===== src/rtl/axis_trigger_burst_sched.sv =====
// rtl/axis_trigger_burst_sched.sv - software-armed trigger-gated DMA-to-DAC burst sequencer (optional macro: AXIS_TRIG_SCHED_TIMEOUT_EN)
module axis_trigger_burst_sched #(
    parameter int DATA_WIDTH      = 16,
    parameter int TRIG_DATA_WIDTH = 16,
    parameter int SAMPLE_WIDTH    = 16,
    parameter int CNT_WIDTH       = 32,
    parameter int BURST_WIDTH     = 16
) (
    input  logic                       aclk,
    input  logic                       aresetn,
    input  logic                       cfg_start,
    input  logic                       cfg_abort,
    input  logic [BURST_WIDTH-1:0]     cfg_num_bursts,
    input  logic [SAMPLE_WIDTH-1:0]    cfg_threshold,
    input  logic [CNT_WIDTH-1:0]       cfg_delay,
    input  logic [CNT_WIDTH-1:0]       cfg_holdoff,
    input  logic [CNT_WIDTH-1:0]       cfg_timeout,
    input  logic [DATA_WIDTH-1:0]      s_data_tdata,
    input  logic                       s_data_tvalid,
    input  logic                       s_data_tlast,
    output logic                       s_data_tready,
    output logic [DATA_WIDTH-1:0]      m_data_tdata,
    output logic                       m_data_tvalid,
    output logic                       m_data_tlast,
    input  logic                       m_data_tready,
    input  logic [TRIG_DATA_WIDTH-1:0] s_trig_tdata,
    input  logic                       s_trig_tvalid,
    output logic                       s_trig_tready,
    output logic                       sts_busy,
    output logic                       sts_done,
    output logic [2:0]                 sts_state,
    output logic [BURST_WIDTH-1:0]     sts_burst_cnt,
    output logic                       sts_timeout
);

    localparam logic [2:0] S_IDLE  = 3'd0;
    localparam logic [2:0] S_WAIT  = 3'd1;
    localparam logic [2:0] S_DELAY = 3'd2;
    localparam logic [2:0] S_RUN   = 3'd3;
    localparam logic [2:0] S_HOLD  = 3'd4;

    localparam logic [CNT_WIDTH-1:0]   CNT_ONE   = 1;
    localparam logic [BURST_WIDTH-1:0] BURST_ONE = 1;

    logic [2:0]                     state_q;
    logic [2:0]                     state_next;
    logic [BURST_WIDTH-1:0]         num_q;
    logic [BURST_WIDTH-1:0]         burst_cnt_q;
    logic [BURST_WIDTH-1:0]         burst_inc;
    logic signed [SAMPLE_WIDTH-1:0] thr_q;
    logic signed [SAMPLE_WIDTH-1:0] prev_q;
    logic signed [SAMPLE_WIDTH-1:0] cur;
    logic [CNT_WIDTH-1:0]           delay_q;
    logic [CNT_WIDTH-1:0]           holdoff_q;
    logic [CNT_WIDTH-1:0]           cnt_q;
    logic                           prev_valid_q;
    logic                           abort_pending_q;
    logic                           done_q;

    logic start_ok;
    logic fire;
    logic tlast_hs;
    logic last_burst;
    logic enter_wait;
    logic timeout_hit;
    logic timeout_flag;
    logic unused_ok;

    // abort beats start when both arrive in the same IDLE cycle
    assign start_ok   = (state_q == S_IDLE) && cfg_start && !cfg_abort;
    assign cur        = s_trig_tdata[SAMPLE_WIDTH-1:0];
    // the first beat after WAIT_TRIG entry only primes prev, so a held level never fires
    assign fire       = (state_q == S_WAIT) && s_trig_tvalid && prev_valid_q &&
                        (prev_q <= thr_q) && (cur > thr_q);
    assign tlast_hs   = (state_q == S_RUN) && s_data_tvalid && m_data_tready && s_data_tlast;
    assign burst_inc  = burst_cnt_q + BURST_ONE;
    assign last_burst = (burst_inc == num_q);
    assign enter_wait = (state_next == S_WAIT) && (state_q != S_WAIT);

`ifdef AXIS_TRIG_SCHED_TIMEOUT_EN
    logic [CNT_WIDTH-1:0] timeout_q;
    logic [CNT_WIDTH-1:0] to_cnt_q;
    logic                 timeout_flag_q;

    assign timeout_hit  = (state_q == S_WAIT) && (timeout_q != '0) && (to_cnt_q == timeout_q - CNT_ONE);
    assign timeout_flag = timeout_flag_q;
    assign unused_ok    = ^s_trig_tdata;

    // WAIT_TRIG watchdog: restarts on every entry, saturates, sticky flag cleared by an accepted start
    always_ff @(posedge aclk) begin
        if (!aresetn) begin
            timeout_q      <= '0;
            to_cnt_q       <= '0;
            timeout_flag_q <= 1'b0;
        end else begin
            if (start_ok) begin
                timeout_q <= cfg_timeout;
            end
            if (enter_wait) begin
                to_cnt_q <= '0;
            end else if ((state_q == S_WAIT) && (to_cnt_q != '1)) begin
                to_cnt_q <= to_cnt_q + CNT_ONE;
            end
            if (start_ok) begin
                timeout_flag_q <= 1'b0;
            end else if (timeout_hit && !cfg_abort && !fire) begin
                timeout_flag_q <= 1'b1;
            end
        end
    end
`else
    assign timeout_hit  = 1'b0;
    assign timeout_flag = 1'b0;
    assign unused_ok    = ^{s_trig_tdata, cfg_timeout};
`endif

    // state register
    always_ff @(posedge aclk) begin
        if (!aresetn) begin
            state_q <= S_IDLE;
        end else begin
            state_q <= state_next;
        end
    end

    // next-state logic; packets in RUN are never cut short, abort is only honoured at TLAST
    always_comb begin
        state_next = state_q;
        case (state_q)
            S_IDLE: begin
                if (start_ok && (cfg_num_bursts != '0)) begin
                    state_next = S_WAIT;
                end
            end
            S_WAIT: begin
                if (cfg_abort) begin
                    state_next = S_IDLE;
                end else if (fire) begin
                    state_next = (delay_q != '0) ? S_DELAY : S_RUN;
                end else if (timeout_hit) begin
                    state_next = S_IDLE;
                end
            end
            S_DELAY: begin
                if (cfg_abort) begin
                    state_next = S_IDLE;
                end else if (cnt_q == delay_q - CNT_ONE) begin
                    state_next = S_RUN;
                end
            end
            S_RUN: begin
                if (tlast_hs) begin
                    if (last_burst || abort_pending_q || cfg_abort) begin
                        state_next = S_IDLE;
                    end else begin
                        state_next = (holdoff_q != '0) ? S_HOLD : S_WAIT;
                    end
                end
            end
            S_HOLD: begin
                if (cfg_abort) begin
                    state_next = S_IDLE;
                end else if (cnt_q == holdoff_q - CNT_ONE) begin
                    state_next = S_WAIT;
                end
            end
            default: state_next = S_IDLE;
        endcase
    end

    // config latch, burst/phase counters, abort and trigger history
    always_ff @(posedge aclk) begin
        if (!aresetn) begin
            num_q           <= '0;
            thr_q           <= '0;
            delay_q         <= '0;
            holdoff_q       <= '0;
            burst_cnt_q     <= '0;
            cnt_q           <= '0;
            prev_q          <= '0;
            prev_valid_q    <= 1'b0;
            abort_pending_q <= 1'b0;
            done_q          <= 1'b0;
        end else begin
            done_q <= (start_ok && (cfg_num_bursts == '0)) || (tlast_hs && last_burst);
            if (start_ok) begin
                num_q       <= cfg_num_bursts;
                thr_q       <= cfg_threshold;
                delay_q     <= cfg_delay;
                holdoff_q   <= cfg_holdoff;
                burst_cnt_q <= '0;
            end else if (tlast_hs) begin
                burst_cnt_q <= burst_inc;
            end
            if (state_next != state_q) begin
                cnt_q <= '0;
            end else if ((state_q == S_DELAY) || (state_q == S_HOLD)) begin
                cnt_q <= cnt_q + CNT_ONE;
            end
            if (state_next == S_IDLE) begin
                abort_pending_q <= 1'b0;
            end else if ((state_q == S_RUN) && cfg_abort) begin
                abort_pending_q <= 1'b1;
            end
            if (s_trig_tvalid) begin
                prev_q <= cur;
            end
            if (enter_wait) begin
                prev_valid_q <= 1'b0;
            end else if (s_trig_tvalid) begin
                prev_valid_q <= 1'b1;
            end
        end
    end

    // outputs: zero-latency pass-through only while in RUN, everything else forced low
    always_comb begin
        s_trig_tready = 1'b1;
        sts_busy      = (state_q != S_IDLE);
        sts_done      = done_q;
        sts_state     = state_q;
        sts_burst_cnt = burst_cnt_q;
        sts_timeout   = timeout_flag;
        s_data_tready = 1'b0;
        m_data_tvalid = 1'b0;
        m_data_tdata  = '0;
        m_data_tlast  = 1'b0;
        if (state_q == S_RUN) begin
            s_data_tready = m_data_tready;
            m_data_tvalid = s_data_tvalid;
            m_data_tdata  = s_data_tdata;
            m_data_tlast  = s_data_tlast;
        end
    end

endmodule


===== config.mk =====
export PLATFORM = ihp-sg13g2
export DESIGN_NAME = axis_trigger_burst_sched
export DESIGN_NICKNAME = d
export VERILOG_FILES = /design/src/rtl/axis_trigger_burst_sched.sv
export SDC_FILE = /design/constraint.sdc
export NUM_CORES = 1
export LEC_CHECK = 0
export BUFFER_PORTS_ARGS = -buffer_cell sg13g2_buf_2
export CORE_MARGIN = 24
export CORE_UTILIZATION = 53
export CTS_CLUSTER_DIAMETER = 200
export DETAILED_ROUTE_END_ITERATION = 16
export PLACE_DENSITY = 0.79
export SYNTH_ARGS = -nofsm -noshare
export SYNTH_HDL_FRONTEND = slang
export SYNTH_SLANG_ARGS = --single-unit

===== constraint.sdc =====
create_clock -name aclk -period 2.1 [get_ports aclk]
set_clock_uncertainty 0.05 [all_clocks]
set_input_delay 0.42 -clock aclk [delete_from_list [all_inputs] [get_ports aclk]]
set_output_delay 0.42 -clock aclk [all_outputs]
set_load 0.005 [all_outputs]

* After elaboration in Yosys (flattened, before gate mapping)
Cells that the tools add are included.
Widths: inputs -> output; s select.
** Storage, ports and cells
- Register bits :: 166
- Input bits :: 168
** Operators by class
- Eq/ne operators :: 10
- Multiplexer cells :: 16
- Reduce and logical (&&, ||, !) cells :: 30
- Add/subtract/negate cells :: 4
- Magnitude comparators :: 2
- Bitwise gates (word level) :: 1
** Operators with widths (number)
- $eq 32x32->1 :: 2
- $reduce_bool 32->1 :: 2
- $sub 32x1->32 const B :: 2
- $add 32x1->32 const B :: 1
- $mux 3 :: 10
- $add 16x1->16 const B :: 1
- $eq 16x16->1 :: 1
- $gt 16x16->1 :: 1
- $le 16x16->1 :: 1
- $logic_not 16->1 :: 1
- $mux 16 :: 1
- $reduce_bool 16->1 :: 1
- $pmux 3 s5 :: 1
- $logic_and 1x1->1 :: 14
- $reduce_or 2->1 :: 4
- $eq 3x1->1 const B :: 2
- $eq 3x2->1 const B :: 2
- $logic_not 3->1 :: 2
- $logic_or 1x1->1 :: 4
- $mux 1 :: 4
- $eq 3x3->1 const B :: 1
- $ne 3x1->1 const B :: 1
- $ne 3x3->1 :: 1
- $reduce_bool 3->1 :: 1
- 2 further kinds :: 2

* Longest topological paths before layout
Gate-level depths: netlist of run 1.
- Depth after elaboration :: 11
- Gate-level depth with buffers :: 15
- Depth with buffers taken out :: 10

* Least setup slack after synthesis of run 1
OpenSTA, ideal clock, no wires.
- Path type :: reg2reg
- Start :: register delay_q[0]
- End :: register cnt_q[16]
- Stages on the path, launching flop included :: 15
- Arrival time :: 1.899 ns
- Setup slack :: 0.030 ns
- Buffers on the path :: 4
- Required time :: 1.930 ns
- Path through :: dfrbpq_1 > buf_16 > nor4_2 > and3_1 > buf_8 > nand4_1 > xor2_1 > a221oi_1 > or4_1 > or4_1 > nand4_1 > nand3_1 > buf_8 > buf_16 > nor2_2
** On the way
- Word-level cells in the longest chain between the ends :: 7
- Elaborated cells on any way between the ends :: 11
** RTL lines
- start, declared :: line 53 : logic [CNT_WIDTH-1:0] delay_q;
- start signal, assigned :: line 189 : delay_q <= cfg_delay;
- $sub 32x1->32 or $reduce_bool 32->1 (tied branches) :: line 147, 139
- $eq 32x32->1 or $mux 1 (tied branches) :: line 147, 139
- $mux 3, on equally long branches :: line 147, 138
- $mux 3, on equally long branches :: line 145, 136
- $pmux 3 s5 (*) :: line 129 : case (state_q)
- $ne 3x3->1 (*) :: line 195 : if (state_next != state_q) begin
- $reduce_or 2->1 (no line) (*)
- end signal, assigned :: line 198 : cnt_q <= cnt_q + CNT_ONE;
- end, declared :: line 55 : logic [CNT_WIDTH-1:0] cnt_q;
Mark *: on every way between the ends. The rest lies on a longest branch, timed or not.
A chain may end at the register's enable or synchronous reset.

* Final worst setup path of run 1
- Start :: register delay_q[3]
- End :: register cnt_q[17]
The elaborated chain is that of the path after synthesis.

==> results.json, run 1 <==
{
  "result_of_the_run": "finished, violations left",
  "violations": "fanout limit, setup timing",
  "maxSlewHeadroom_pct": 87.6,
  "depth_of_the_worst_register_to_register_path": 15,
  "global_route_wire_length_before_repair_um": 70100,
  "crit-reg2reg-capture": "cnt_q[17]",
  "post_synth_inst_count": 1327,
  "antenna-diode-count": 0,
  "critical_path_class": "reg2reg",
  "ratio_of_final_minimum_period_to_clock_period_pct": 104,
  "ys_top_cells_by_area": "sg13g2_dfrbpq_1, sg13g2_mux2_1, sg13g2_and2_1",
  "wirelength_um": 45500,
  "clockBufferDepth": 3,
  "numClockSinks": 166,
  "netlist.area_leader.share_pct": 38.8,
  "drt.antenna.violating_nets": 0,
  "clk_latency_ps": 370,
  "ys_ff_latch": 166,
  "cts-htree-levels": 5,
  "setup_violations": 33,
  "drt_drc_violations_left": 0,
  "p_leak_uw": 0.909,
  "holdWs_ps": 242,
  "dr.first_iter.drc_count": 621,
  "setup_repair_after_global_routing_missed_its_margin": "true",
  "power.total_uw": 9000,
  "placement.io_buffers": 175,
  "gp_routability_congestion": 0.601,
  "cp-endpoint": "cnt_q[17]",
  "powerDensity_nw_per_um2": 342,
  "tightest_slew_ps": 311,
  "vdd.ir_drop.worst_v": 0.0131,
  "dp_hpwl_um": 36800,
  "synth_area_per_cell_um2": 15.8,
  "fanout_violations": 1,
  "boundaryPins": 210,
  "vias_in_the_first_global_route": 10500,
  "fin_nets": 2011,
  "final_cell_area_um2": 26300,
  "drt-vias-per-instance": 5.56,
  "timing_max_transition_violations_final": 0,
  "grt.total_usage_pct": 9.67,
  "synth_top_area_cell": "sg13g2_dfrbpq_1",
  "fin_ws_ps": -83.9,
  "endpoint_kind": "flip-flop",
  "cp_data_arrival_time_ps": 2380,
  "tritoncts.num_buffers": 49,
  "r2r_slack_ps": -80,
  "maxClockFrequency_ghz": 0.458,
  "post_cts_clock_slew_at_the_launch_and_capture_registers_of_the_worst_setup_and_hold_paths_ps": 30,
  "drive_above_1_share_pct": 18.1,
  "yosysWarnings": 1,
  "detailed_routing_iteration_count_for_the_pre_antenna_repair_pass": 4,
  "hold_violations": 0,
  "worst_setup_path_startpoint": "delay_q[3]",
  "die_width_um": 247,
  "grt_start_max_net_pins": 17,
  "kind_of_path_behind_the_tightest_hold_check": "in2reg",
  "layout_min_cycle_time_ps": 2180,
  "syn_area_um2": 21000,
  "die_height_um": 247,
  "placement_rows": 51,
  "floorplan.die_area_um2": 60900,
  "worstPathMaxFanout": 6,
  "max-cap-violations": 0,
  "synth.yosys.seq_area_share_pct": 38.8,
  "dr_total_vias": 10300,
  "place_area_um2": 24300,
  "grt_antenna_before_repair": 0,
  "initial_core_util_pct": 54.7,
  "clock_tree_from_tritoncts": "done",
  "clockRootBuffer": "sg13g2_buf_8",
  "core_outline_area_um2": 38300,
  "route.detailed.wl_per_inst_um": 24.6,
  "n_tap_cell": 0,
  "flow.area_growth_from_synthesis_pct": 25.6,
  "overflow": 0,
  "critical_path_required_ps": 2300,
  "timing.rr.start": "delay_q[3]",
  "finalCoreUtilization_pct": 68.7,
  "crit_path_start_kind": "flip-flop",
  "synth.lib_cells_used.distinct": 40
}
==> registers in the layout, indices dropped and copies added, names as in the netlist <==
register / count
delay_q: 32
sts_state: 3
sts_burst_cnt: 16
prev_valid_q: 1
abort_pending_q: 1
thr_q: 16
prev_q: 16
cnt_q: 32
num_q: 16
sts_done: 1
holdoff_q: 32
==> layout make-up <==
cell class	count	area, µm²
tie cells	168	1220
repair buffers	418	3640
multi-input cells	999	11600
clock inverters	6	32.7
flip-flops and latches	166	8140
clock buffers	49	1500
inverters	41	223
fillers	1853	12000
==> cells in the mapped netlist <==
cell / number
sg13g2_a21o_1: 10
sg13g2_a21oi_1: 35
sg13g2_a21oi_2: 1
sg13g2_a221oi_1: 18
sg13g2_a22oi_1: 6
sg13g2_and2_1: 146
sg13g2_and3_1: 21
sg13g2_and4_1: 13
sg13g2_and4_2: 1
sg13g2_buf_1: 88
sg13g2_buf_16: 4
sg13g2_buf_2: 16
sg13g2_buf_4: 4
sg13g2_buf_8: 7
sg13g2_dfrbpq_1: 166
sg13g2_inv_1: 41
sg13g2_mux2_1: 126
sg13g2_mux2_2: 1
sg13g2_nand2_1: 56
sg13g2_nand2b_1: 49
sg13g2_nand3_1: 45
sg13g2_nand3b_1: 9
sg13g2_nand4_1: 43
sg13g2_nor2_1: 73
sg13g2_nor2_2: 22
sg13g2_nor2b_1: 47
sg13g2_nor3_1: 43
sg13g2_nor3_2: 5
sg13g2_nor4_1: 26
sg13g2_nor4_2: 10
sg13g2_o21ai_1: 46
sg13g2_or2_1: 8
sg13g2_or2_2: 1
sg13g2_or3_1: 4
sg13g2_or4_1: 11
sg13g2_or4_2: 1
sg13g2_tiehi: 1
sg13g2_tielo: 1
sg13g2_xnor2_1: 68
sg13g2_xor2_1: 54
==> cell families after synthesis <==
logic type	share of synthesized area (%)
AOI/OAI and AO/OA	5.74
DFF	38.8
muxes	11.0
and+or+nand+nor	29.2
xor gates and xnor gates	8.45
other	0.0693
buffers and inverters	6.74
==> worst max-delay path: stages (launching register included) <==
cell	delay, ps
sg13g2_dfrbpq_2	190
sg13g2_nor4_2	130
sg13g2_buf_2	120
sg13g2_and3_1	140
sg13g2_nand4_1	120
sg13g2_buf_4	120
sg13g2_buf_1	90
sg13g2_and4_2	100
sg13g2_a221oi_1	180
sg13g2_or4_1	150
sg13g2_or4_1	150
sg13g2_a21o_1	140
sg13g2_nand3_1	110
sg13g2_buf_8	130
sg13g2_buf_8	90
sg13g2_nor2_2	50
==> timing repair <==
item | 4_1_cts | 5_1_grt
setup buffers | 6 | 10
hold buffers | 0 | 0
pin swaps | 13 | 53
endpoints found under the setup margin | 41 | 43
resized for setup | 8 | 45
==> stage by stage <==
stage / worst slack (ps) / TNS, ps / std cells
finish: -83.9 / -2230 / 1847
global route: -223 / -6670 / 1847
CTS: -38.8 / -846 / 1840
detailed placement: -178 / -5420 / 1779
global placement: -144 / -4140 / 1779
floorplan: 30.4 / 0 / 1493
==> routing by layer <==
| layer | track usage, % | up-vias | routed length (µm) |
|---|---|---|---|
| Metal1 | - | 5515 | - |
| Metal2 | 24.3 | 4488 | 24300 |
| Metal3 | 15.1 | 260 | 19600 |
| Metal4 | 0.183 | 4 | 1490 |
| Metal5 | 0 | - | 27 |
==> cell usage in the layout (no fill, tap or decap), types with 10 or more instances in the layout <==
| cell | synthesis | routed |
|---|---|---|
| sg13g2_nor2b_1 | 47 | 44 |
| sg13g2_buf_2 | 16 | 195 |
| sg13g2_tiehi | 1 | 167 |
| sg13g2_nand3_1 | 45 | 45 |
| sg13g2_and2_1 | 146 | 146 |
| sg13g2_nand2_1 | 56 | 56 |
| sg13g2_nor2_2 | 22 | 31 |
| sg13g2_a21oi_1 | 35 | 34 |
| sg13g2_nand4_1 | 43 | 43 |
| sg13g2_and3_1 | 21 | 21 |
| sg13g2_nor2_1 | 73 | 64 |
| sg13g2_and4_1 | 13 | 12 |
| sg13g2_a221oi_1 | 18 | 18 |
| sg13g2_dfrbpq_1 | 166 | 159 |
| sg13g2_inv_1 | 41 | 47 |
| sg13g2_nor4_1 | 26 | 18 |
| sg13g2_nor3_1 | 43 | 39 |
| sg13g2_or4_1 | 11 | 11 |
| sg13g2_nor4_2 | 10 | 18 |
| sg13g2_o21ai_1 | 46 | 46 |
| sg13g2_buf_8 | 7 | 42 |
| sg13g2_mux2_1 | 126 | 126 |
| sg13g2_a21o_1 | 10 | 10 |
| sg13g2_nand2b_1 | 49 | 49 |
| sg13g2_xnor2_1 | 68 | 68 |
| sg13g2_xor2_1 | 54 | 54 |
| sg13g2_buf_16 | 4 | 18 |
| sg13g2_buf_1 | 88 | 208 |
==> report_power, final <==
part	internal (µW)	switching (µW)	total, µW
logic	612	561	1170
clock network	2270	1080	3340
registers	4420	63.5	4490
total	7300	1700	9000
==> worst min path at each step <==
stage                      start            to  slack, ps  cells past startpoint
global placement    prev_valid_q  prev_valid_q        270                      2
finish                   aresetn      num_q[1]        240                      2
detailed placement  prev_valid_q  prev_valid_q        280                      2
CTS                      aresetn      num_q[1]        220                      2
global route             aresetn      num_q[0]        220                      2
floorplan           prev_valid_q  prev_valid_q        260                      2
No activity file was read; power rests on OpenSTA's default activity.
==> run 2: changes to the inputs <==
CORE_UTILIZATION = 55   (was 53)
clock period = 2.25 ns   (was 2.1 ns; I/O delays follow)
==> results.json, run 2 (synthesis results as in run 1) <==
{
  "vdd.ir_drop.worst_v": 0.00621,
  "p_leak_uw": 0.860,
  "placement_rows": 50,
  "wirelength_um": 44200,
  "kind_of_path_behind_the_tightest_hold_check": "reg2reg",
  "antenna-diode-count": 0,
  "tritoncts.num_buffers": 49,
  "timing.critical_path.mode_cell": "sg13g2_nand3_1",
  "cpMaxStageDelayCell": "sg13g2_and4_2",
  "placement.io_buffers": 175,
  "flow.area_growth_from_synthesis_pct": 22.6,
  "gp_routability_congestion": 0.603,
  "clockBufferDepth": 3,
  "core_outline_area_um2": 36800,
  "clock_tree_from_tritoncts": "done",
  "setup_repair_after_global_routing_missed_its_margin": "true",
  "grt.total_usage_pct": 9.74,
  "timing.critical_path.depth": 14,
  "n_fill_cell": 1733,
  "maxSlewHeadroom_pct": 87.3,
  "maxClockFrequency_ghz": 0.447,
  "worstHoldPathCells": 2,
  "route.detailed.wl_per_inst_um": 24.8,
  "drt-vias-per-instance": 5.68,
  "power.total_uw": 8310,
  "clk_latency_ps": 370,
  "tightest_slew_ps": 320,
  "post_cts_hold_buffer_count": 0,
  "placement.setup.worst_slack_ps": -46.8,
  "drive_above_1_share_pct": 17.6,
  "clockRootBuffer": "sg13g2_buf_8",
  "endpoint_kind": "flip-flop",
  "fanout_violations": 1,
  "grt_antenna_before_repair": 0,
  "critical_path.n_buffers_inverters": 4,
  "cp_data_arrival_time_ps": 2420,
  "detailed_routing_iteration_count_for_the_pre_antenna_repair_pass": 5,
  "critical_path.cell_chain": "buf_8, or4_1, nor4_2, buf_2, nand4_1, a21o_1, a22oi_1, and4_2, a21oi_2, buf_1, nand3_1, nand3_1, buf_4, o21ai_1",
  "timing.rr.start": "holdoff_q[6]",
  "overflow": 0,
  "worstPathMaxFanout": 5,
  "fin_ws_ps": 13.0,
  "hold_violations": 0,
  "die_height_um": 243,
  "cts-htree-levels": 5,
  "fin_nets": 1943,
  "critical_path_class": "reg2reg",
  "critical_path.max_stage_delay_ps": 260,
  "finalCoreUtilization_pct": 69.7,
  "layout_min_cycle_time_ps": 2240,
  "holdWs_ps": 284,
  "sequential_cell_area_um2": 8140,
  "mostFrequentLayoutCell": "sg13g2_buf_2",
  "die_width_um": 243,
  "hold_path.startpoint": "prev_valid_q",
  "critical-path-top-delay-family": "simple AND/OR/NAND/NOR gates",
  "numClockSinks": 166,
  "ratio_of_final_minimum_period_to_clock_period_pct": 99.4,
  "depth_of_the_worst_register_to_register_path": 14,
  "drt.antenna.violating_nets": 0,
  "timing.setup.tns_ps": 0,
  "post_cts_clock_slew_at_the_launch_and_capture_registers_of_the_worst_setup_and_hold_paths_ps": 30,
  "footprint_of_the_multi_input_gates_um2": 11500,
  "initial_core_util_pct": 56.9,
  "boundaryPins": 210,
  "largest_registers": "cnt_q (32), delay_q (32), holdoff_q (32)",
  "powerDensity_nw_per_um2": 323,
  "n_tap_cell": 0,
  "grt_start_max_net_pins": 17,
  "dr.first_iter.drc_count": 545,
  "global_route_wire_length_before_repair_um": 67400,
  "result_of_the_run": "finished, violations left",
  "violations": "fanout limit",
  "drt_drc_violations_left": 0,
  "max-cap-violations": 0,
  "critical_path_required_ps": 2440,
  "floorplan.die_area_um2": 59100,
  "endpoint_of_the_worst_hold_timing_path": "prev_valid_q",
  "dp_hpwl_um": 35600,
  "final_cell_mix": "sg13g2_buf_2, sg13g2_tiehi, sg13g2_dfrbpq_1",
  "crit_path_start_kind": "flip-flop",
  "crit-reg2reg-capture": "cnt_q[0]",
  "setup_violations": 0,
  "dr_total_vias": 10100,
  "r2r_slack_ps": 10,
  "timing_max_transition_violations_final": 0,
  "vias_in_the_first_global_route": 10100
}
[run 2: changes by cell type in the layout (fill, tap and decap cells not counted), moves of 2 or more]
cell             change
sg13g2_buf_1        -59
sg13g2_buf_8         -5
sg13g2_dfrbpq_1      +5
sg13g2_dfrbpq_2      -5
sg13g2_buf_2         -3
sg13g2_nor2b_1       +2
sg13g2_nor2b_2       -2
sg13g2_nor3_1        +2
sg13g2_nor3_2        -2
[run 2: final cells by class]
| class | count | share of cell area (%) |
|---|---|---|
| Clock inverter | 6 | 0.127 |
| Multi-Input combinational cell | 999 | 44.9 |
| Clock buffer | 49 | 5.86 |
| Tie cell | 168 | 4.75 |
| Sequential cell | 166 | 31.7 |
| Inverter | 41 | 0.869 |
| Timing Repair Buffer | 350 | 11.9 |
[run 2: metrics by stage]
stage,std cells,instance area [µm²]
after floorplan,1493,22200
after global placement,1705,23800
after detailed placement,1705,23800
after CTS,1766,25400
after global routing,1779,25700
final,1779,25700
[run 2: tightest hold or removal path, stage by stage, from the launching register on]
cell and delay (ps):
sg13g2_dfrbpq_1 180, sg13g2_o21ai_1 90, sg13g2_a21oi_1 30
[run 2: worst max path at each step]
stage	startpoint	to	slack, ps
2_1_floorplan	delay_q[0]	cnt_q[16]	180
3_3_place_gp	s_trig_tdata[11]	cnt_q[19]	-50
3_5_place_dp	holdoff_q[5]	cnt_q[0]	-50
4_1_cts	holdoff_q[5]	cnt_q[0]	5
5_1_grt	holdoff_q[5]	cnt_q[0]	-130
6_report	holdoff_q[6]	cnt_q[0]	10
[run 2: layer usage]
layer	global-route usage, %	routed length, µm
Metal2	24.8	23800
Metal3	15.1	18800
Metal4	0.0737	1650
Metal5	0	15
[run 2: repair_timing]
item	in CTS	in global routing
pin swaps	9	28
setup buffers	6	13
endpoints found under the setup margin	28	41
resized for setup	4	30
[run 2: power by group]
part | switching, µW | internal, µW
registers | 68.3 | 4130
logic | 492 | 518
clock network | 986 | 2120
total | 1550 | 6760
==> run 3: changes to the inputs <==
CORE_ASPECT_RATIO = 1.4   (was not set)
GPL_TIMING_DRIVEN = 0   (was not set)
==> results.json, run 3 (synthesis results as in run 1) <==
{
  "result_of_the_run": "finished, violations left",
  "violations": "fanout limit, setup timing",
  "gp_routability_congestion": 0.554,
  "maxClockFrequency_ghz": 0.421,
  "cp_data_arrival_time_ps": 2570,
  "flow.area_growth_from_synthesis_pct": 25.0,
  "setup_violations": 32,
  "dr_wl_metal3_um": 18500,
  "dp_hpwl_um": 37600,
  "clockBufferDepth": 3,
  "critical_path_class": "reg2reg",
  "ratio_of_final_minimum_period_to_clock_period_pct": 106,
  "floorplan.die_area_um2": 59400,
  "finalCoreUtilization_pct": 70.1,
  "grt.total_usage_pct": 10.6,
  "global_route_wire_length_before_repair_um": 72100,
  "timing.setup.tns_ps": -2960,
  "die_height_um": 279,
  "mostFrequentLayoutCell": "sg13g2_buf_2",
  "dr.first_iter.drc_count": 737,
  "maxSlewHeadroom_pct": 86.7,
  "post_cts_clock_slew_at_the_launch_and_capture_registers_of_the_worst_setup_and_hold_paths_ps": 30,
  "layout_min_cycle_time_ps": 2370,
  "detail_route.wirelength.metal2_um": 26200,
  "placement.io_buffers": 172,
  "fin_nets": 1971,
  "vdd.ir_drop.worst_v": 0.00515,
  "final_cell_area_um2": 26200,
  "core_outline_area_um2": 37300,
  "placement.setup.worst_slack_ps": -1120,
  "die_width_um": 213,
  "grt_start_max_net_pins": 17,
  "kind_of_path_behind_the_tightest_hold_check": "in2reg",
  "drt_drc_violations_left": 0,
  "dr_total_vias": 10500,
  "fanout_violations": 1,
  "setup_repair_after_global_routing_missed_its_margin": "true",
  "fin_ws_ps": -124,
  "placement_rows": 60,
  "clockRootBuffer": "sg13g2_buf_8",
  "timing_max_transition_violations_final": 0,
  "boundaryPins": 210,
  "p_leak_uw": 0.862,
  "drt.antenna.violating_nets": 0,
  "cts-htree-levels": 5,
  "detailed_routing_iteration_count_for_the_pre_antenna_repair_pass": 5,
  "vias_in_the_first_global_route": 10200,
  "initial_core_util_pct": 56.1,
  "largest_registers": "cnt_q (32), delay_q (32), holdoff_q (32)",
  "drt-vias-per-instance": 5.80,
  "tightest_slew_ps": 334,
  "clock_tree_from_tritoncts": "done",
  "power.total_uw": 8420,
  "antenna-diode-count": 0,
  "crit_path_start_kind": "flip-flop",
  "numClockSinks": 166,
  "worstPathMaxFanout": 8,
  "tritoncts.num_buffers": 49,
  "route.detailed.wl_per_inst_um": 26.5,
  "clk_latency_ps": 370,
  "powerDensity_nw_per_um2": 322,
  "wirelength_um": 47800,
  "overflow": 0,
  "metal4RoutedLength_um": 3150,
  "place_area_um2": 24000,
  "max-cap-violations": 0,
  "grt_antenna_before_repair": 0,
  "hold_violations": 0,
  "final_cell_mix": "sg13g2_buf_2, sg13g2_tiehi, sg13g2_buf_1, sg13g2_dfrbpq_1, sg13g2_and2_1",
  "endpoint_kind": "flip-flop",
  "critical_path_required_ps": 2450,
  "drive_above_1_share_pct": 19.3,
  "n_tap_cell": 0
}
[run 3: critical path, stage by stage, from the launching register on]
cell and delay, ps:
sg13g2_dfrbpq_2 180, sg13g2_buf_8 70, sg13g2_nor4_2 160, sg13g2_nand4_1 170
sg13g2_buf_2 160, sg13g2_buf_1 80, sg13g2_buf_1 70, sg13g2_buf_1 100
sg13g2_o21ai_1 110, sg13g2_a21o_1 130, sg13g2_a22oi_1 130, sg13g2_and3_1 140
sg13g2_a21oi_2 90, sg13g2_a21o_1 130, sg13g2_nand3_1 110, sg13g2_buf_8 110
sg13g2_buf_16 70, sg13g2_buf_16 70, sg13g2_buf_16 80, sg13g2_nor2_2 50
[run 3: worst paths after layout]
path / from / end / slack, ps / depth (start not counted)
worst max-delay path: holdoff_q[5] / cnt_q[31] / -120 / 19
worst min-delay path: cfg_threshold[7] / thr_q[7] / 290 / 3
worst max register to register: holdoff_q[5] / cnt_q[31] / -120 / 19
worst min register to register: abort_pending_q / abort_pending_q / 300 / 3
[run 3: power breakdown]
group	switching (µW)	internal (µW)
sequential	64.5	4130
combinational	536	563
clock	1010	2120
[run 3: what timing repair did]
item	4_1_cts	5_1_grt
hold buffers	0	0
setup buffers	47	9
gates cloned	0	0
pin swaps	46	20
endpoints found under the setup margin	44	60
hold endpoints to repair	0	0
resized for setup	44	19
[run 3: cell type report]
type / count / area [µm²]
Multi-Input combinational cell: 999 / 11500
Fill cell: 1792 / 11200
Sequential cell: 166 / 8160
Timing Repair Buffer: 267 / 2470
Clock buffer: 49 / 1500
Tie cell: 168 / 1220
Buffer: 111 / 1050
Inverter: 41 / 223
Clock inverter: 6 / 32.7
[run 3: per-layer routing]
layer   GRT usage [%]  share of wire (%)
Metal3           14.5                 39
Metal5              0              0.013
Metal4          0.918                6.6
Metal2           28.9                 55
[run 3: per-stage QoR]
stage	hold slack, ps	cells
3_5_place_dp	287	1705
6_report	287	1807
2_1_floorplan	259	1493
5_1_grt	255	1807
4_1_cts	259	1799
3_3_place_gp	276	1665
